This design was run with modified .lib files in place of the original ASAP7 PDK's. Gate delays, capacitances and power were changed (see the excerpt below), so these are not the results of the original ASAP7. The PDK's .lef, .gds and wire RC files are unchanged.

===== config.mk =====
export PLATFORM = asap7
export DESIGN_NAME = req_arbiter_4ch
export DESIGN_NICKNAME = d
export VERILOG_FILES = /design/src/rtl/req_arbiter_4ch_pkg.sv /design/src/rtl/req_arbiter_4ch_pick.sv /design/src/rtl/req_arbiter_4ch.sv
export SDC_FILE = /design/constraint.sdc
export NUM_CORES = 1
export LEC_CHECK = 0
export BC_NLDM_LIB_FILES = /design/modified/asap7sc7p5t_AO_RVT_FF_nldm_211120.lib /design/modified/asap7sc7p5t_INVBUF_RVT_FF_nldm_220122.lib /design/modified/asap7sc7p5t_OA_RVT_FF_nldm_211120.lib /design/modified/asap7sc7p5t_SIMPLE_RVT_FF_nldm_211120.lib /design/modified/asap7sc7p5t_SEQ_RVT_FF_nldm_220123.lib
export BUFFER_PORTS_ARGS = -buffer_cell BUFx4_ASAP7_75t_R
export CAP_MARGIN = 20
export CORE_MARGIN = 1
export CORE_UTILIZATION = 50
export CORNER = BC
export DETAILED_ROUTE_END_ITERATION = 8
export GPL_TIMING_DRIVEN = 0
export PLACE_DENSITY = 0.85
export SYNTH_ARGS = -nofsm -noshare
export SYNTH_HDL_FRONTEND = slang
export SYNTH_SLANG_ARGS = --single-unit

===== constraint.sdc =====
# times in ps, capacitances in fF
create_clock -name clk -period 400 [get_ports clk]
set_input_delay 60 -clock clk [delete_from_list [all_inputs] [get_ports clk]]
set_output_delay 60 -clock clk [all_outputs]
set_load 2 [all_outputs]

===== src/rtl/req_arbiter_4ch_pkg.sv =====
// req_arbiter_4ch_pkg: shared state codes, channel sizing and grant decode helper for the request arbiters
package req_arbiter_4ch_pkg;
  localparam int NUM_CH = 4;
  localparam int CH_W = 2;
  typedef enum logic [1:0] {
    ST_IDLE  = 2'd0,
    ST_GRANT = 2'd1,
    ST_GAP   = 2'd2
  } state_e;
  function automatic logic [NUM_CH-1:0] onehot(input logic [CH_W-1:0] id);
    return NUM_CH'(1) << id;
  endfunction
endpackage


===== src/rtl/req_arbiter_4ch_pick.sv =====
// rr_priority_pick4: combinational winner select, fixed (highest index) or round-robin from ptr
module rr_priority_pick4
  import req_arbiter_4ch_pkg::*;
(
  input  logic [NUM_CH-1:0] req_i,
  input  logic [CH_W-1:0]   ptr_i,
  input  logic              mode_i,
  output logic [CH_W-1:0]   win_id_o,
  output logic              win_v_o
);
  logic [CH_W-1:0]     sh;
  logic [2*NUM_CH-1:0] dbl;
  logic [NUM_CH-1:0]   rot;
  logic [CH_W-1:0]     enc;
  // rotating by ptr makes the round-robin scan a plain lowest-index encode
  assign sh  = mode_i ? ptr_i : '0;
  assign dbl = {req_i, req_i} >> sh;
  assign rot = dbl[NUM_CH-1:0];
  always_comb begin
    enc = mode_i ? (rot[0] ? 2'd0 : rot[1] ? 2'd1 : rot[2] ? 2'd2 : 2'd3)
                 : (rot[3] ? 2'd3 : rot[2] ? 2'd2 : rot[1] ? 2'd1 : 2'd0);
  end
  assign win_id_o = enc + sh;
  assign win_v_o  = |req_i;
endmodule


===== src/rtl/req_arbiter_4ch.sv =====
// req_arbiter_4ch: 4-requester arbiter with grant hold, release gap and optional hold timeout
module req_arbiter_4ch
  import req_arbiter_4ch_pkg::*;
#(
  parameter bit MODE_RR  = 1'b0,
  parameter int MAX_HOLD = 15,
  parameter int CNT_W    = 4
) (
  input  logic              clk,
  input  logic              rst,
  input  logic [NUM_CH-1:0] req_i,
  input  logic              done_i,
  output logic [NUM_CH-1:0] gnt_o,
  output logic [CH_W-1:0]   gnt_id_o,
  output logic              gnt_v_o,
  output logic              busy_o,
  output logic              timeout_o
);
  state_e            state_q, state_d;
  logic [NUM_CH-1:0] gnt_q, gnt_d;
  logic [CH_W-1:0]   id_q, id_d;
  logic [CH_W-1:0]   last_q, last_d;
  logic [CH_W-1:0]   ptr_q, ptr_d;
  logic [CNT_W-1:0]  cnt_q, cnt_d;
  logic              tmo_q, tmo_d;
  logic [CH_W-1:0]   win_id;
  logic              win_v;
  logic              hit_max;
  logic              rel;
  rr_priority_pick4 u_pick (
    .req_i   (req_i),
    .ptr_i   (ptr_q),
    .mode_i  (MODE_RR),
    .win_id_o(win_id),
    .win_v_o (win_v)
  );
  assign hit_max = (MAX_HOLD != 0) && (cnt_q == CNT_W'(MAX_HOLD - 1));
  assign rel     = done_i || !req_i[id_q] || hit_max;
  always_comb begin
    state_d = state_q;
    gnt_d   = gnt_q;
    id_d    = id_q;
    last_d  = last_q;
    ptr_d   = ptr_q;
    cnt_d   = cnt_q;
    tmo_d   = 1'b0;
    case (state_q)
      ST_IDLE: if (win_v) begin
        state_d = ST_GRANT;
        gnt_d   = onehot(win_id);
        id_d    = win_id;
        cnt_d   = '0;
      end
      ST_GRANT: begin
        cnt_d = &cnt_q ? cnt_q : cnt_q + 1'b1;
        if (rel) begin
          state_d = ST_GAP;
          gnt_d   = '0;
          id_d    = '0;
          last_d  = id_q;
          tmo_d   = hit_max && !done_i && req_i[id_q];
        end
      end
      ST_GAP: begin
        state_d = ST_IDLE;
        ptr_d   = last_q + 1'b1;
      end
      default: begin
        state_d = ST_IDLE;
        gnt_d   = '0;
        id_d    = '0;
      end
    endcase
  end
  always_ff @(posedge clk) begin
    if (rst) begin
      state_q <= ST_IDLE;
      gnt_q   <= '0;
      id_q    <= '0;
      last_q  <= '0;
      ptr_q   <= '0;
      cnt_q   <= '0;
      tmo_q   <= 1'b0;
    end else begin
      state_q <= state_d;
      gnt_q   <= gnt_d;
      id_q    <= id_d;
      last_q  <= last_d;
      ptr_q   <= ptr_d;
      cnt_q   <= cnt_d;
      tmo_q   <= tmo_d;
    end
  end
  assign gnt_o     = gnt_q;
  assign gnt_id_o  = id_q;
  assign gnt_v_o   = |gnt_q;
  assign busy_o    = state_q != ST_IDLE;
  assign timeout_o = tmo_q;
endmodule

===== asap7_excerpts/config.mk =====
# Some lines of asap7/config.mk
# The design's config.mk overrides what is set with ?=.
export DONT_USE_CELLS          = *x1p*_ASAP7* *xp*_ASAP7*
export DONT_USE_CELLS          += SDF* ICG*
export IO_PLACER_H             ?= M4
export IO_PLACER_V             ?= M5
export MIN_ROUTING_LAYER       ?= M2
export MIN_CLK_ROUTING_LAYER   ?= M4
export MAX_ROUTING_LAYER       ?= M7

===== asap7_excerpts/tech.lef =====
# Some lines of asap7/lef/asap7_tech_1x_201209.lef
LAYER M1
  TYPE ROUTING ;
  DIRECTION VERTICAL ;
  PITCH 0.036 ;
  WIDTH 0.018 ;
END M1
LAYER M2
  TYPE ROUTING ;
  DIRECTION HORIZONTAL ;
  WIDTH 0.018 ;
  PITCH 0.045 0.036 ;
END M2
LAYER M3
  TYPE ROUTING ;
  DIRECTION VERTICAL ;
  PITCH 0.036 ;
  WIDTH 0.018 ;
END M3
LAYER M4
  TYPE ROUTING ;
  DIRECTION HORIZONTAL ;
  PITCH 0.048 ;
  WIDTH 0.024 ;
END M4
LAYER M5
  TYPE ROUTING ;
  DIRECTION VERTICAL ;
  PITCH 0.048 ;
  WIDTH 0.024 ;
END M5
LAYER M6
  TYPE ROUTING ;
  DIRECTION HORIZONTAL ;
  PITCH 0.064 ;
  WIDTH 0.032 ;
END M6
LAYER M7
  TYPE ROUTING ;
  DIRECTION VERTICAL ;
  PITCH 0.064 ;
  WIDTH 0.032 ;
  TYPE ROUTING ;
  DIRECTION VERTICAL ;
END M7
# Some lines of asap7/lef/asap7sc7p5t_28_R_1x_220121a.lef
SITE asap7sc7p5t
  CLASS CORE ;
  SIZE 0.054 BY 0.270 ;
END asap7sc7p5t

===== asap7_excerpts/setRC.tcl =====
# Some lines of asap7/setRC.tcl
# Resistance in kohm and capacitance in fF, per um of wire. Final timing uses extracted values instead.
set_layer_rc -layer M2 -resistance 4.62311E-02 -capacitance 1.84542E-01
set_layer_rc -layer M3 -resistance 3.63251E-02 -capacitance 1.53955E-01
set_layer_rc -layer M4 -resistance 2.03083E-02 -capacitance 1.89434E-01
set_layer_rc -layer M5 -resistance 1.93005E-02 -capacitance 1.71593E-01
set_layer_rc -layer M6 -resistance 1.18619E-02 -capacitance 1.76146E-01
set_layer_rc -layer M7 -resistance 1.25311E-02 -capacitance 1.47030E-01
set_wire_rc -signal -resistance 3.23151E-02 -capacitance 1.73323E-01
set_wire_rc -clock -resistance 5.13971E-02 -capacitance 1.44549E-01

===== asap7_excerpts/modified/cells.lib =====
/* modified .lib: these are not the original PDK's values */
/* Excerpt of the modified library that the flow read. Cells: for some kinds of gate, the type with
   the most total area after synthesis (run 1). It also covers part of the worst setup path after
   layout (run 1). Some of that path's arcs have their delay table, with only the index points near
   the path's slews and loads. The other tables are samples, cut to their first index points. Units
   and nominal conditions, the same in each file, are given once. Everything else is left out. */
/* /design/modified/asap7sc7p5t_AO_RVT_FF_nldm_211120.lib (modified) */
library (asap7sc7p5t_AO_RVT_FF_nldm_211120) {
  delay_model : table_lookup;
  capacitive_load_unit (1,ff);
  leakage_power_unit : "1pW";
  time_unit : "1ps";
  voltage_unit : "1V";
  nom_voltage : 0.77;
  lu_table_template (delay_template_7x7_x1) {
    variable_1 : input_net_transition;
    variable_2 : total_output_net_capacitance;
  }
  power_lut_template (power_template_7x7_x1) {
    variable_1 : input_transition_time;
    variable_2 : total_output_net_capacitance;
  }
  cell (AO21x1_ASAP7_75t_R) {
    area : 0.08748;
    leakage_power () {
      value : 68.0725;
    }
    pin (Y) {
      direction : output;
      function : "(A1 * A2) + (B)";
      timing () {
        related_pin : "A1";
        timing_sense : positive_unate;
        timing_type : combinational;
        cell_rise (delay_template_7x7_x1) {
          index_1 ("5, 10");
          index_2 ("0.72, 1.44");
          values ( \
            "8.98301, 10.6402", \
            "9.62264, 11.2825" \
          );
        }
      }
      internal_power () {
        related_pin : "B";
        when : "(!A1 * !A2)";
        rise_power (power_template_7x7_x1) {
          index_1 ("5, 10, 20");
          index_2 ("0.72, 1.44");
          values ( \
            "0.0734922, 0.0769496", \
            "0.0699634, 0.0728084", \
            "0.0678972, 0.0704761" \
          );
        }
      }
    }
    pin (A1) {
      direction : input;
      capacitance : 0.76261;
      rise_capacitance : 0.76261;
      fall_capacitance : 0.752264;
    }
    pin (A2) {
      direction : input;
      capacitance : 0.780033;
      rise_capacitance : 0.780033;
      fall_capacitance : 0.779821;
    }
    pin (B) {
      direction : input;
      capacitance : 0.780389;
      rise_capacitance : 0.770986;
      fall_capacitance : 0.780389;
    }
  }
}
/* /design/modified/asap7sc7p5t_INVBUF_RVT_FF_nldm_220122.lib (modified) */
library (asap7sc7p5t_INVBUF_RVT_FF_nldm_211120) {
  lu_table_template (delay_template_7x7_x1) {
    variable_1 : input_net_transition;
    variable_2 : total_output_net_capacitance;
  }
  power_lut_template (power_template_7x7_x1) {
    variable_1 : input_transition_time;
    variable_2 : total_output_net_capacitance;
  }
  cell (BUFx4_ASAP7_75t_R) {
    area : 0.10206;
    pin (Y) {
      direction : output;
      function : "A";
      timing () {
        related_pin : "A";
        timing_sense : positive_unate;
        timing_type : combinational;
        cell_rise (delay_template_7x7_x1) {
          index_1 ("5, 10, 20");
          index_2 ("2.88, 5.76, 11.52");
          values ( \
            "18.4801, 21.2274, 25.8604", \
            "20.0777, 22.8908, 27.5657", \
            "23.2877, 26.0121, 30.6319" \
          );
        }
      }
    }
    pin (A) {
      direction : input;
      capacitance : 0.634343;
      rise_capacitance : 0.634343;
      fall_capacitance : 0.633823;
    }
  }
  cell (BUFx6f_ASAP7_75t_R) {
    area : 0.1458;
    leakage_power () {
      value : 300.07;
    }
    pin (Y) {
      direction : output;
      function : "A";
    }
    pin (A) {
      direction : input;
      capacitance : 1.45314;
      rise_capacitance : 1.45314;
      fall_capacitance : 1.44929;
    }
  }
  cell (INVx1_ASAP7_75t_R) {
    area : 0.04374;
    leakage_power () {
      value : 28.7023;
    }
    pin (Y) {
      direction : output;
      function : "!A";
      internal_power () {
        related_pin : "A";
        rise_power (power_template_7x7_x1) {
          index_1 ("5, 10");
          index_2 ("0.72, 1.44, 2.88");
          values ( \
            "0.173287, 0.178469, 0.182722", \
            "0.166845, 0.169964, 0.173121" \
          );
        }
      }
    }
    pin (A) {
      direction : input;
      capacitance : 0.594833;
      rise_capacitance : 0.5948;
      fall_capacitance : 0.594833;
    }
  }
  cell (INVx5_ASAP7_75t_R) {
    area : 0.10206;
    pin (Y) {
      direction : output;
      function : "!A";
      timing () {
        related_pin : "A";
        timing_sense : negative_unate;
        timing_type : combinational;
        cell_rise (delay_template_7x7_x1) {
          index_1 ("5, 10, 20");
          index_2 ("2.88, 5.76");
          values ( \
            "3.91726, 5.25094", \
            "4.99813, 6.64705", \
            "6.5213, 8.71542" \
          );
        }
      }
    }
    pin (A) {
      direction : input;
      capacitance : 2.80873;
      rise_capacitance : 2.80873;
      fall_capacitance : 2.80325;
    }
  }
}
/* /design/modified/asap7sc7p5t_OA_RVT_FF_nldm_211120.lib (modified) */
library (asap7sc7p5t_OA_RVT_FF_nldm_211120) {
  lu_table_template (delay_template_7x7_x1) {
    variable_1 : input_net_transition;
    variable_2 : total_output_net_capacitance;
  }
  cell (OA21x2_ASAP7_75t_R) {
    area : 0.10206;
    leakage_power () {
      value : 190.613;
    }
    pin (Y) {
      direction : output;
      function : "(A1 * B) + (A2 * B)";
      timing () {
        related_pin : "A1";
        timing_sense : positive_unate;
        timing_type : combinational;
        cell_rise (delay_template_7x7_x1) {
          index_1 ("5, 10");
          index_2 ("1.44, 2.88");
          values ( \
            "12.4663, 14.4833", \
            "13.6311, 15.6486" \
          );
        }
      }
    }
    pin (A1) {
      direction : input;
      capacitance : 0.593623;
      rise_capacitance : 0.585715;
      fall_capacitance : 0.593623;
    }
    pin (A2) {
      direction : input;
      capacitance : 0.62255;
      rise_capacitance : 0.62255;
      fall_capacitance : 0.622484;
    }
    pin (B) {
      direction : input;
      capacitance : 0.610868;
      rise_capacitance : 0.610868;
      fall_capacitance : 0.604082;
    }
  }
}
/* /design/modified/asap7sc7p5t_SIMPLE_RVT_FF_nldm_211120.lib (modified) */
library (asap7sc7p5t_SIMPLE_RVT_FF_nldm_250407) {
  lu_table_template (delay_template_7x7) {
    variable_1 : input_net_transition;
    variable_2 : total_output_net_capacitance;
  }
  cell (AND2x2_ASAP7_75t_R) {
    area : 0.08748;
    cell_leakage_power : 74.9394;
    leakage_power () {
      value : 74.9394;
    }
    pin (Y) {
      direction : output;
      function : "(A * B)";
    }
    pin (A) {
      direction : input;
      capacitance : 0.616424;
      rise_capacitance : 0.616424;
      fall_capacitance : 0.604117;
    }
    pin (B) {
      direction : input;
      capacitance : 0.628942;
      rise_capacitance : 0.627992;
      fall_capacitance : 0.628942;
    }
  }
  cell (AND2x4_ASAP7_75t_R) {
    area : 0.1458;
    pin (Y) {
      direction : output;
      function : "(A * B)";
      timing () {
        related_pin : "A";
        timing_sense : positive_unate;
        timing_type : combinational;
        cell_fall (delay_template_7x7) {
          index_1 ("20, 40");
          index_2 ("5.76, 11.52, 23.04");
          values ( \
            "20.6434, 24.3133, 31.0113", \
            "25.6483, 29.3946, 36.1532" \
          );
        }
      }
    }
    pin (A) {
      direction : input;
      capacitance : 1.22984;
      rise_capacitance : 1.22984;
      fall_capacitance : 1.20519;
    }
    pin (B) {
      direction : input;
      capacitance : 1.18516;
      rise_capacitance : 1.18305;
      fall_capacitance : 1.18516;
    }
  }
  cell (NAND2x1_ASAP7_75t_R) {
    area : 0.08748;
    cell_leakage_power : 88.3576;
    leakage_power () {
      value : 88.3576;
    }
    pin (Y) {
      direction : output;
      function : "(!A) + (!B)";
      timing () {
        related_pin : "A";
        timing_sense : negative_unate;
        timing_type : combinational;
        cell_rise (delay_template_7x7) {
          index_1 ("5, 10");
          index_2 ("0.72, 1.44");
          values ( \
            "9.22838, 11.6111", \
            "11.1788, 13.5758" \
          );
        }
      }
    }
    pin (A) {
      direction : input;
      capacitance : 0.981872;
      rise_capacitance : 0.981872;
      fall_capacitance : 0.951232;
    }
    pin (B) {
      direction : input;
      capacitance : 0.9833;
      rise_capacitance : 0.981835;
      fall_capacitance : 0.9833;
    }
  }
  cell (NOR2x1_ASAP7_75t_R) {
    area : 0.08748;
    cell_leakage_power : 39.4507;
    leakage_power () {
      value : 39.4507;
    }
    pin (Y) {
      direction : output;
      function : "(!A * !B)";
      timing () {
        related_pin : "A";
        timing_sense : negative_unate;
        timing_type : combinational;
        cell_rise (delay_template_7x7) {
          index_1 ("5, 10");
          index_2 ("0.72, 1.44");
          values ( \
            "4.39324, 5.61638", \
            "5.18236, 6.44454" \
          );
        }
      }
    }
    pin (A) {
      direction : input;
      capacitance : 1.22017;
      rise_capacitance : 1.17908;
      fall_capacitance : 1.22017;
    }
    pin (B) {
      direction : input;
      capacitance : 1.23669;
      rise_capacitance : 1.23669;
      fall_capacitance : 1.2345;
    }
  }
  cell (OR3x1_ASAP7_75t_R) {
    area : 0.08748;
    cell_leakage_power : 86.64;
    leakage_power () {
      value : 86.64;
    }
    pin (Y) {
      direction : output;
      function : "(A) + (B) + (C)";
      timing () {
        related_pin : "A";
        timing_sense : positive_unate;
        timing_type : combinational;
        cell_rise (delay_template_7x7) {
          index_1 ("5, 10");
          index_2 ("0.72, 1.44");
          values ( \
            "6.29088, 7.60164", \
            "7.17709, 8.4895" \
          );
        }
      }
    }
    pin (A) {
      direction : input;
      capacitance : 0.673306;
      rise_capacitance : 0.673306;
      fall_capacitance : 0.672041;
    }
    pin (B) {
      direction : input;
      capacitance : 0.631583;
      rise_capacitance : 0.619504;
      fall_capacitance : 0.631583;
    }
    pin (C) {
      direction : input;
      capacitance : 0.665656;
      rise_capacitance : 0.652158;
      fall_capacitance : 0.665656;
    }
  }
}
/* /design/modified/asap7sc7p5t_SEQ_RVT_FF_nldm_220123.lib (modified) */
library (asap7sc7p5t_SEQ_RVT_FF_nldm_220123) {
  lu_table_template (delay_template_7x7) {
    variable_1 : input_net_transition;
    variable_2 : total_output_net_capacitance;
  }
  power_lut_template (passive_power_template_7x1) {
    variable_1 : input_transition_time;
  }
  cell (DFFHQNx1_ASAP7_75t_R) {
    area : 0.2916;
    leakage_power () {
      value : 223.033;
    }
    pin (QN) {
      direction : output;
      function : "IQN";
      timing () {
        related_pin : "CLK";
        timing_sense : non_unate;
        timing_type : rising_edge;
        cell_fall (delay_template_7x7) {
          index_1 ("10, 20, 40");
          index_2 ("5.76, 11.52, 23.04");
          values ( \
            "47.2781, 60.7124, 85.5314", \
            "49.7468, 63.2086, 88.0012", \
            "53.3137, 66.7661, 91.5706" \
          );
        }
      }
    }
    pin (CLK) {
      direction : input;
      capacitance : 0.490689;
      rise_capacitance : 0.486402;
      fall_capacitance : 0.490689;
      internal_power () {
        when : "(!D * !QN)";
        fall_power (passive_power_template_7x1) {
          index_1 ("5, 10");
          values ( \
            "0.532855, 0.528554" \
          );
        }
      }
    }
    pin (D) {
      direction : input;
      capacitance : 0.584069;
      rise_capacitance : 0.584069;
      fall_capacitance : 0.582101;
    }
    ff (IQN,IQNN) {
      clocked_on : "CLK";
      next_state : "!D";
    }
  }
}

(results with the modified .lib)
### The excerpt's cells in the synthesized netlist (run 1)

Cells by type:

| library cell | number | area (um^2) |
|---|---|---|
| DFFHQNx1 | 13 | 3.791 |
| INVx1 | 19 | 0.831 |
| AO21x1 | 8 | 0.700 |
| NOR2x1 | 8 | 0.700 |
| AND2x2 | 6 | 0.525 |
| OR3x1 | 5 | 0.437 |
| NAND2x1 | 4 | 0.350 |
| OA21x2 | 3 | 0.306 |
| AND2x4 | 1 | 0.146 |
| BUFx6f | 1 | 0.146 |
| INVx5 | 1 | 0.102 |
| types not in the excerpt (11) | 24 | 2.654 |
| all cells | 93 | 10.687 |

### Slew, load and delay along the final worst setup path (run 1)

Loads are pin plus wire capacitance. Wire resistance can move a delay away from a plain table lookup.

| start of the path | value |
|---|---|
| kind | reg2out |
| launch clock arrival | 31.2 ps |

Arcs:

| library cell | pins | edges | input wire delay (ps) | input transition (ps) | fanout | output load (fF) | cell delay (ps) | arrival at the output (ps) |
|---|---|---|---|---|---|---|---|---|
| DFFHQNx1 | CLK->QN | rise->fall | 0.0 | 17.1 | 7 | 6.01 | 49.4 | 80.6 |
| AND2x4 | A->Y | fall->fall | 0.3 | 37.0 | 5 | 6.29 | 25.0 | 105.9 |
| INVx5 | A->Y | fall->rise | 0.7 | 12.2 | 4 | 2.60 | 5.1 | 111.8 |
| BUFx4 | A->Y | rise->rise | 0.2 | 5.8 | 1 | 2.19 | 18.0 | 130.0 |

| at the end point | value |
|---|---|
| arrival | 130.2 ps |
| required time | 340.0 ps |
| setup slack | 209.8 ps |

(results with the modified .lib)
==> flow_summary_export.csv, run 1 <==
group,metric,value,unit
power,p_leak,9.58,nW
critical_path,path_cells,"AND2x4 > INVx5 > BUFx4",
placed_design,gp_congestion,0.474,
global_route,overflow,0,
synth,synth_top_cell_by_area,"DFFHQNx1",
synth,netlist_area,10.7,um^2
routing,wl_m3,88,um
sta,drv_slew,0,
power,vdd_ir_drop_max,2.72,mV
clocking,cts_tree,"done",
sta,finalCritPeriodShare,47.5,%
critical_path,reg2regPathDepth,8,
sta,tns,0,ps
routing,wire_per_inst,1.26,um
die,die_w,6.62,um
routing,wl_m2,68,um
min_path,hold_path.class,"reg2reg",
critical_path,path_max_fanout,7,
synth,ys_ff_latch,13,
routing,via_per_inst,5.60,
critical_path,start_kind,"flip-flop",
routing,drc_errors,0,
power,powerDensity,8460,nW/um^2
sta,rsz0062_at_grt,"no",
synth,synth_async_sr_flop_share,0,%
clocking,clk_latency,32,ps
critical_path,reg2reg_slack,235,ps
status,outcome,"completed",
global_route,grt_start_max_net_pins,11,
sta,tightest_slew,44.0,ps
critical_path,cp.required,340,ps
synth,syn-num-nets,100,
critical_path,crit_slowest_cell,"DFFHQNx1",
global_route,grt_pass1_vias,779,
critical_path,crit_path_end_kind,"primary output",
sta,finalHoldViolations,0,
clocking,ctsHoldBuffers,0,
synth,yosys.cell_types.count,22,
die,dieArea,43.9,um^2
synth,syn_avg_cell_area,0.115,um^2
synth,synth_seq_area_share,35.5,%
routing,routed_wl,181,um
die,num_rows,16,
routing,m4_length,16,um
clocking,clkSinkCount,13,
final_layout,nNetsFinal,120,
placed_design,io_buffers,15,
critical_path,r2r_start,"state_q[1]",
min_path,hold-path-cell-count,2,
routing,dr.pass1.iters,3,
critical_path,slowest_delay,49,ps
min_path,hp-start,"gnt_o[0]",
routing,drt_first_iter_violations,32,
sta,skew,1.95,ps
final_layout,antenna-diode-count,0,
clocking,cts-root-buf,"BUFx2",
sta,setup_viol,0,
routing,num_vias,807,
synth,synth_area_leaders,"DFFHQNx1, INVx1, AO21x1",
min_path,min_to,"gnt_o[0]",
critical_path,crit_type,"reg2out",
final_layout,area_growth,25.5,%
die,io_pins,16,
clocking,cts_buffers,3,
clocking,cts_resized,0,
job,max_cap_violations,0,
die,die_h,6.62,um
clocking,clk_pin_slew_worst_paths,18,ps
final_layout,drive_gt1_share,31.3,%
synth,synth.top_cell.area_share,35.5,%
sta,slew_headroom,86.2,%
global_route,grt_first_pass_wirelength,311,um
clocking,cts_setup_buffers,0,
clocking,htree_levels,1,
die,initial_utilization,53.9,%
synth,yosysWarnings,1,
final_layout,stdcell_count,144,
critical_path,reg2reg_to,"gnt_o[0]",
synth,ys.flop_type,"DFFHQNx1",
sta,fmaxAchievable,5.26,GHz
routing,postRouteAntennaNets,0,
die,core,19.8,um^2
sta,layout_min_cycle_time,190,ps
global_route,grt_util_all_layers,5.66,%
placed_design,dp_hpwl,143,um
critical_path,crit_arrival,130,ps
placed_design,place_inst,140,
clocking,cts_buffer_depth,2,
synth,syn_inst,93,
[logic make-up (layout without fill, tap and decap cells)]
group                  Yosys count  after routing  synth area share, %
buffers and inverters           22             41                 10.8
and+or+nand+nor                 38             38                 34.0
DFF                             13             13                 35.5
AOI/OAI and AO/OA               20             20                 19.8
[synth_stat cells (3+ instances only)]
library cell / n
AND2x2: 6
AND3x1: 3
AND4x1: 3
AO21x1: 8
AOI21x1: 4
DFFHQNx1: 13
INVx1: 19
NAND2x1: 4
NOR2x1: 8
OA21x2: 3
OR3x1: 5
OR4x1: 4
OR5x1: 3
[registers in the layout (all words and copies together) (netlist names)]
name / cells
cnt_q: 4
gnt_id_o: 2
gnt_o: 4
state_q: 2
timeout_o: 1
[per-layer routing]
metal	track usage, %	part of all wire, %	up-vias
M3	9.96	49	39
M6	0	0	0
M1	-	-	350
M2	13.3	38	406
M4	2.16	8.8	12
M5	2.41	3.9	0
M7	0	0	-
[metrics by stage]
| step | util (%) | total power [mW] | instance area, um^2 | worst slack [ps] | hold WS (ps) |
|---|---|---|---|---|---|
| finish | 67.6 | 0.113 | 13.4 | 210 | 37.4 |
| global route | 67.6 | 0.118 | 13.4 | 205 | 39.4 |
| CTS | 67.6 | 0.114 | 13.4 | 210 | 37.5 |
| detailed placement | 66.3 | 0.0874 | 13.2 | 227 | 37.3 |
| global placement | 66.3 | 0.0868 | 13.2 | 227 | 36.4 |
| floorplan | - | 0.0752 | 10.7 | 238 | 35.5 |
[worst max-delay path by stage]
| stage | startpoint | to | depth (start not counted) |
|---|---|---|---|
| after floorplan | state_q[1] | gnt_o[0] | 8 |
| after global placement | req_i[3] | gnt_o[0] | 7 |
| after detailed placement | req_i[3] | gnt_o[0] | 7 |
| after CTS | state_q[1] | busy_o | 3 |
| after global routing | state_q[1] | busy_o | 3 |
| final | state_q[1] | busy_o | 3 |
[cell usage in the layout (no fill, tap or decap), types with 2 or more instances in the layout]
| master | instances |
|---|---|
| INVx1 | 20 |
| BUFx4 | 15 |
| DFFHQNx1 | 13 |
| NOR2x1 | 8 |
| AO21x1 | 8 |
| AND2x2 | 6 |
| OR3x1 | 5 |
| BUFx2 | 4 |
| OR4x1 | 4 |
| NAND2x1 | 4 |
| AOI21x1 | 4 |
| AND4x1 | 3 |
| OR5x1 | 3 |
| OA21x2 | 3 |
| AND3x1 | 3 |
| OA211x2 | 2 |
[final cells by class]
type / instances / area [um^2]
Fill cell: 110 / 6.42
Sequential cell: 13 / 3.79
Timing Repair Buffer: 15 / 1.53
Clock inverter: 1 / 0.0437
Clock buffer: 3 / 0.219
Tap cell: 32 / 0.933
Buffer: 2 / 0.219
Multi-Input combinational cell: 58 / 5.74
Inverter: 20 / 0.933
[report_power, final]
part	leakage [nW]	switching, mW	internal (mW)
registers	3.13	0.00455	0.0395
clock network	0.164	0.0160	0.0115
logic	6.28	0.0217	0.0203
total	9.58	0.0422	0.0713
[worst max-delay path, delay by kind of cell (launching register included)]
family                 cells  cell delay (ps)
flip-flops                 1               49
AND/OR/NAND/NOR            1               25
buffers and inverters      2               23
Power figures use the tool's default switching activity.
==> run 2: changes to the inputs <==
--- a/config.mk
+++ b/config.mk
@@ -5,6 +5,7 @@
 export SDC_FILE = /design/constraint.sdc
 export NUM_CORES = 1
 export LEC_CHECK = 0
+export ABC_AREA = 1
 export BC_NLDM_LIB_FILES = /design/modified/asap7sc7p5t_AO_RVT_FF_nldm_211120.lib /design/modified/asap7sc7p5t_INVBUF_RVT_FF_nldm_220122.lib /design/modified/asap7sc7p5t_OA_RVT_FF_nldm_211120.lib /design/modified/asap7sc7p5t_SIMPLE_RVT_FF_nldm_211120.lib /design/modified/asap7sc7p5t_SEQ_RVT_FF_nldm_220123.lib
 export BUFFER_PORTS_ARGS = -buffer_cell BUFx4_ASAP7_75t_R
 export CAP_MARGIN = 20
==> constraint.sdc (replaced) <==
# times in ps, capacitances in fF
create_clock -name clk -period 180 [get_ports clk]
set_input_delay 27 -clock clk [delete_from_list [all_inputs] [get_ports clk]]
set_output_delay 27 -clock clk [all_outputs]
set_load 2 [all_outputs]
(results with the modified .lib)
==> flow_summary_export.csv, run 2 <==
group,metric,value,unit
die,die_w,6.81,um
sta,finalHoldViolations,0,
critical_path,cp.required,153,ps
routing,wl_m2,73,um
die,core,21.8,um^2
synth,synth_seq_area_share,32.8,%
die,dieArea,46.3,um^2
clocking,cts_setup_buffers,0,
min_path,hold-path-cell-count,4,
min_path,min_to,"gnt_o[0]",
global_route,grt_util_all_layers,5.82,%
synth,ys_ff_latch,13,
placed_design,dp_hpwl,155,um
sta,layout_min_cycle_time,150,ps
sta,drv_slew,0,
global_route,grt_first_pass_wirelength,336,um
routing,wire_per_inst,1.20,um
clocking,clkSinkCount,13,
die,io_pins,16,
routing,drc_errors,0,
final_layout,nFillCells,132,
critical_path,path_max_fanout,4,
clocking,cts-root-buf,"BUFx2",
routing,m4_length,18,um
sta,fmaxAchievable,6.66,GHz
critical_path,crit_type,"reg2out",
power,vdd_ir_drop_max,7.29,mV
synth,yosysWarnings,1,
final_layout,nNetsFinal,129,
power,powerDensity,16800,nW/um^2
sta,finalCritPeriodShare,83.5,%
synth,syn_inst,102,
synth,synth_top_cell_by_area,"DFFHQNx1",
critical_path,start_kind,"flip-flop",
synth,yosys.cell_types.count,17,
placed_design,io_buffers,15,
synth,synthTopCellsByCount,"INVx1, NOR2x1, DFFHQNx1, OAI21x1, AOI21x1",
final_layout,drive_gt1_share,24.0,%
die,initial_utilization,52.9,%
clocking,cts_buffers,3,
clocking,htree_levels,1,
critical_path,crit_start,"state_q[1]",
clocking,clk_latency,32,ps
synth,synth_area_leaders,"DFFHQNx1, OAI21x1, NOR2x1",
synth,yosysMostFrequentCell,"INVx1",
job,max_cap_violations,0,
critical_path,crit_path_end_kind,"primary output",
placed_design,gp_congestion,0.486,
clocking,cts_buffer_depth,2,
clocking,cts_tree,"done",
final_layout,antenna-diode-count,0,
routing,wl_m3,87,um
sta,tightest_slew,55.0,ps
sta,tns,0,ps
critical_path,reg2reg_to,"gnt_o[3]",
routing,drt_first_iter_violations,16,
global_route,grt_start_max_net_pins,11,
routing,via_per_inst,5.57,
critical_path,r2r_start,"state_q[1]",
clocking,cts_resized,0,
status,outcome,"completed",
routing,dr.pass1.iters,2,
critical_path,reg2regPathDepth,7,
clocking,clk_pin_slew_worst_paths,18,ps
min_path,hp-start,"rst",
die,die_h,6.81,um
synth,ys.flop_type,"DFFHQNx1",
synth,netlist_area,11.5,um^2
routing,routed_wl,186,um
clocking,ctsHoldBuffers,0,
synth,syn-num-nets,109,
routing,num_vias,864,
final_layout,final_core_util,65.7,%
critical_path,reg2reg_slack,43,ps
synth,syn_avg_cell_area,0.113,um^2
power,p_leak,9.96,nW
die,num_rows,17,
final_layout,final_common_cell,"INVx1",
final_layout,area_growth,24.1,%
critical_path,crit_arrival,123,ps
sta,setup_viol,0,
synth,synth_async_sr_flop_share,0,%
routing,postRouteAntennaNets,0,
global_route,overflow,0,
sta,rsz0062_at_grt,"no",
sta,skew,2.16,ps
global_route,grt_pass1_vias,840,
sta,slew_headroom,82.8,%
final_layout,mostFrequentLayoutCells,"INVx1, NOR2x1, BUFx4, OAI21x1, DFFHQNx1",
synth,synth.top_cell.area_share,32.8,%
power,power,241,uW
min_path,hold_path.class,"in2reg",
[run 2: cell count changes after synthesis, sizes merged, moves of 3 or more]
| cell | change |
|---|---|
| NOR2 | +9 |
| OR3 | -4 |
| NAND2 | +3 |
| AND2 | -5 |
| AO21 | -3 |
| AND4 | -3 |
| AOI21 | +6 |
| OAI21 | +12 |
| OR5 | -3 |
[run 2: how the worst max path moves through the flow]
stage	depth (start not counted)	end
2_1_floorplan	8	gnt_o[0]
3_3_place_gp	8	gnt_o[0]
3_5_place_dp	8	gnt_o[0]
4_1_cts	2	busy_o
5_1_grt	2	busy_o
6_report	2	busy_o
[run 2: per-layer routing]
metal / up-vias / part of all wire, % / track usage, %
M7: - / 0 / 0
M6: 0 / 0 / 0
M5: 0 / 3.8 / 2.24
M4: 12 / 9.7 / 2.29
M3: 41 / 47 / 11.1
M2: 449 / 39 / 12.9
M1: 362 / - / -
[run 2: cells by family after synthesis]
group,count (synthesis),synth area share (%)
AOI/OAI and AO/OA,29,27.9
buffers and inverters,23,9.47
DFF,13,32.8
and+or+nand+nor,37,29.8
[run 2: worst max-delay path: stages, from the launching register on]
cell      delay (ps)
DFFHQNx1          46
NAND2x2           21
BUFx4             23
[run 2: cell type report]
type                       count  area [um^2]  share of cell area [%]
buffer                         1       0.0729                   0.509
clock inverter                 1       0.0437                   0.305
clock buffer                   3        0.219                    1.53
sequential                    13         3.79                    26.4
multi-input combinational     66         6.66                    46.5
inverter                      22         1.02                    7.12
tap                           34        0.991                    6.92
timing repair buffer          15         1.53                    10.7
[run 2: per-stage QoR]
step	hold slack (ps)	cells	instance area [um^2]	setup slack, ps
floorplan	28.2	102	11.5	50.3
global placement	37.3	151	14.1	42.6
detailed placement	38.0	151	14.1	42.5
CTS	12.7	155	14.3	29.3
global route	12.1	155	14.3	25.1
finish	12.6	155	14.3	29.7
[run 2: power breakdown]
group / switching (mW) / internal (mW) / total [mW]
clock: 0.0352 / 0.0255 / 0.0607
sequential: 0.00770 / 0.0869 / 0.0946
combinational: 0.0530 / 0.0331 / 0.0861
==> run 3: changes to the inputs <==
--- a/config.mk
+++ b/config.mk
@@ -10,11 +10,11 @@
 export BUFFER_PORTS_ARGS = -buffer_cell BUFx4_ASAP7_75t_R
 export CAP_MARGIN = 20
 export CORE_MARGIN = 1
-export CORE_UTILIZATION = 50
+export CORE_UTILIZATION = 49
 export CORNER = BC
 export DETAILED_ROUTE_END_ITERATION = 8
 export GPL_TIMING_DRIVEN = 0
-export PLACE_DENSITY = 0.85
+export PLACE_DENSITY = 0.86
 export SYNTH_ARGS = -nofsm -noshare
 export SYNTH_HDL_FRONTEND = slang
 export SYNTH_SLANG_ARGS = --single-unit
==> constraint.sdc (replaced) <==
# times in ps, capacitances in fF
create_clock -name clk -period 130 [get_ports clk]
set_input_delay 19.5 -clock clk [delete_from_list [all_inputs] [get_ports clk]]
set_output_delay 19.5 -clock clk [all_outputs]
set_load 2 [all_outputs]
(results with the modified .lib)
==> flow_summary_export.csv, run 3 (synthesis gave the netlist of run 2 again) <==
group,metric,value,unit
status,outcome,"complete, but fails checks",
status,violations,"negative setup slack",
clocking,cts-root-buf,"BUFx2",
die,io_pins,16,
die,num_rows,17,
clocking,cts_buffer_depth,2,
critical_path,slowest_delay,47,ps
global_route,grt_first_pass_wirelength,335,um
die,core,22.1,um^2
routing,dr.pass1.iters,2,
sta,setup_viol,7,
power,p_comb_share,38.1,%
power,p_sw,136,uW
critical_path,reg2reg_to,"gnt_o[3]",
routing,wire_per_inst,1.21,um
routing,wl_m3,94,um
critical_path,start_kind,"flip-flop",
routing,routed_wl,191,um
routing,drt_first_iter_violations,28,
sta,slew_headroom,82.8,%
die,initial_utilization,52.3,%
placed_design,io_buffers,15,
critical_path,crit_path_end_kind,"primary output",
min_path,hold_path.class,"in2reg",
critical_path,path_max_fanout,4,
routing,drc_errors,0,
clocking,clk_pin_slew_worst_paths,17,ps
final_layout,stdcell_count,158,
power,pwr-share-seq,38.0,%
power,power.internal,211,uW
critical_path,crit_start,"state_q[0]",
sta,tightest_slew,55.2,ps
sta,timing.final.ws_setup,-7.57,ps
sta,fmaxAchievable,7.27,GHz
global_route,grt_util_all_layers,5.36,%
placed_design,dp_hpwl,152,um
clocking,cts_tree,"done",
critical_path,crit_type,"reg2out",
final_layout,antenna-diode-count,0,
die,die_w,6.85,um
placed_design,place_inst,151,
power,swShare,39.2,%
critical_path,path_delay_family,"flip-flops",
critical_path,crit_slowest_cell,"DFFHQNx2",
routing,postRouteAntennaNets,0,
final_layout,drive_gt1_share,31.5,%
final_layout,nNetsFinal,132,
sta,rsz0062_at_grt,"yes",
critical_path,cp.required,111,ps
critical_path,reg2reg_slack,-6,ps
critical_path,critical_path_depth,2,
final_layout,final_common_cell,"NOR2x1",
critical_path,crit_arrival,118,ps
die,die_h,6.85,um
global_route,overflow,0,
routing,num_vias,837,
final_layout,area_growth,28.4,%
routing,wl_m2,73,um
critical_path,critPathBufInv,1,
global_route,grt_pass1_vias,883,
critical_path,path_cells,"NAND2x2 > BUFx4",
sta,finalCritPeriodShare,106,%
sta,finalHoldViolations,0,
routing,m4_length,14,um
critical_path,reg2regPathDepth,6,
power,p_leak,10.5,nW
routing,via_per_inst,5.30,
placed_design,gp_congestion,0.495,
sta,hold_slack,4.74,ps
critical_path,r2r_start,"state_q[1]",
sta,skew,1.86,ps
die,dieArea,47.0,um^2
sta,drv_slew,0,
final_layout,mostFrequentLayoutCells,"NOR2x1, INVx1, OAI21x1, BUFx4, DFFHQNx1",
clocking,htree_levels,1,
job,max_cap_violations,0,
sta,layout_min_cycle_time,138,ps
clocking,clk_latency,31,ps
global_route,grt_start_max_net_pins,11,
power,clkPwrFrac,23.8,%
clocking,cts_buffers,3,
clocking,clkSinkCount,13,
power,vdd_ir_drop_max,9.92,mV
power,powerDensity,23400,nW/um^2
critical_path,cp-endpoint,"busy_o",
-- run 3: changes by cell type in the layout (fill, tap and decap cells not counted) --
cell,previous run,this run
BUFx3,0,2
BUFx4,15,13
BUFx4f,0,2
BUFx6f,0,1
DFFHQNx1,13,11
DFFHQNx2,0,2
INVx1,19,15
INVx2,4,8
NOR2x1,17,16
NOR2x2,0,1
-- run 3: cell type report --
| class | instances | area, um^2 |
|---|---|---|
| buffer | 1 | 0.0729 |
| clock buffer | 3 | 0.219 |
| clock inverter | 1 | 0.0437 |
| fill | 117 | 7.23 |
| inverter | 22 | 1.08 |
| multi-input combinational | 66 | 6.72 |
| sequential | 13 | 3.82 |
| tap | 34 | 0.991 |
| timing repair buffer | 18 | 1.88 |
-- run 3: power by group through the flow --
stage / clock, mW / sequential, mW / combinational [mW]
2_1_floorplan: 0 / 0.134 / 0.0847
3_3_place_gp: 0 / 0.135 / 0.119
3_5_place_dp: 0 / 0.135 / 0.120
4_1_cts: 0.0842 / 0.132 / 0.131
5_1_grt: 0.0890 / 0.132 / 0.138
6_report: 0.0828 / 0.132 / 0.132
-- run 3: what timing repair did --
action                                  in CTS  in global routing
hold buffers                                 0                  0
pin swaps                                    1                  1
gates cloned                                 0                  0
setup buffers                                3                  0
resized for setup                            6                  3
endpoints found under the setup margin      10                 11
-- run 3: per-stage QoR --
stage | TNS (ps) | area [um^2] | util, % | power (mW) | setup WS (ps)
after floorplan | 0 | 11.5 | - | 0.219 | 0.280
after global placement | -45.6 | 14.1 | 63.8 | 0.253 | -6.93
after detailed placement | -48.9 | 14.1 | 63.8 | 0.254 | -7.69
after CTS | -44.4 | 14.7 | 66.8 | 0.347 | -7.75
after global routing | -72.2 | 14.8 | 67.2 | 0.360 | -11.3
final | -43.4 | 14.8 | 67.2 | 0.347 | -7.57
-- run 3: metal layers --
metal  GRT usage (%)  vias up  part of all wire [%]
M4              1.63       15                   7.3
M5              2.80        0                   4.7
M2              10.6      419                    38
M3              11.1       35                    49
M7                 0        -                     0
M6                 0        0                     0
M1                 -      368                     -
-- run 3: tightest hold or removal path: stages --
cell and delay (ps):
BUFx4 16, INVx1 5, OAI21x1 4, NOR2x1 3
-- run 3: how the worst min path moves through the flow --
stage / start / endpoint / slack, ps / cells past startpoint
after floorplan: rst / gnt_o[0] / 21 / 3
after global placement: gnt_o[3] / gnt_o[3] / 37 / 3
after detailed placement: gnt_o[3] / gnt_o[3] / 38 / 3
after CTS: rst / gnt_o[0] / 5 / 4
after global routing: rst / gnt_o[0] / 4 / 4
final: rst / gnt_o[0] / 5 / 4
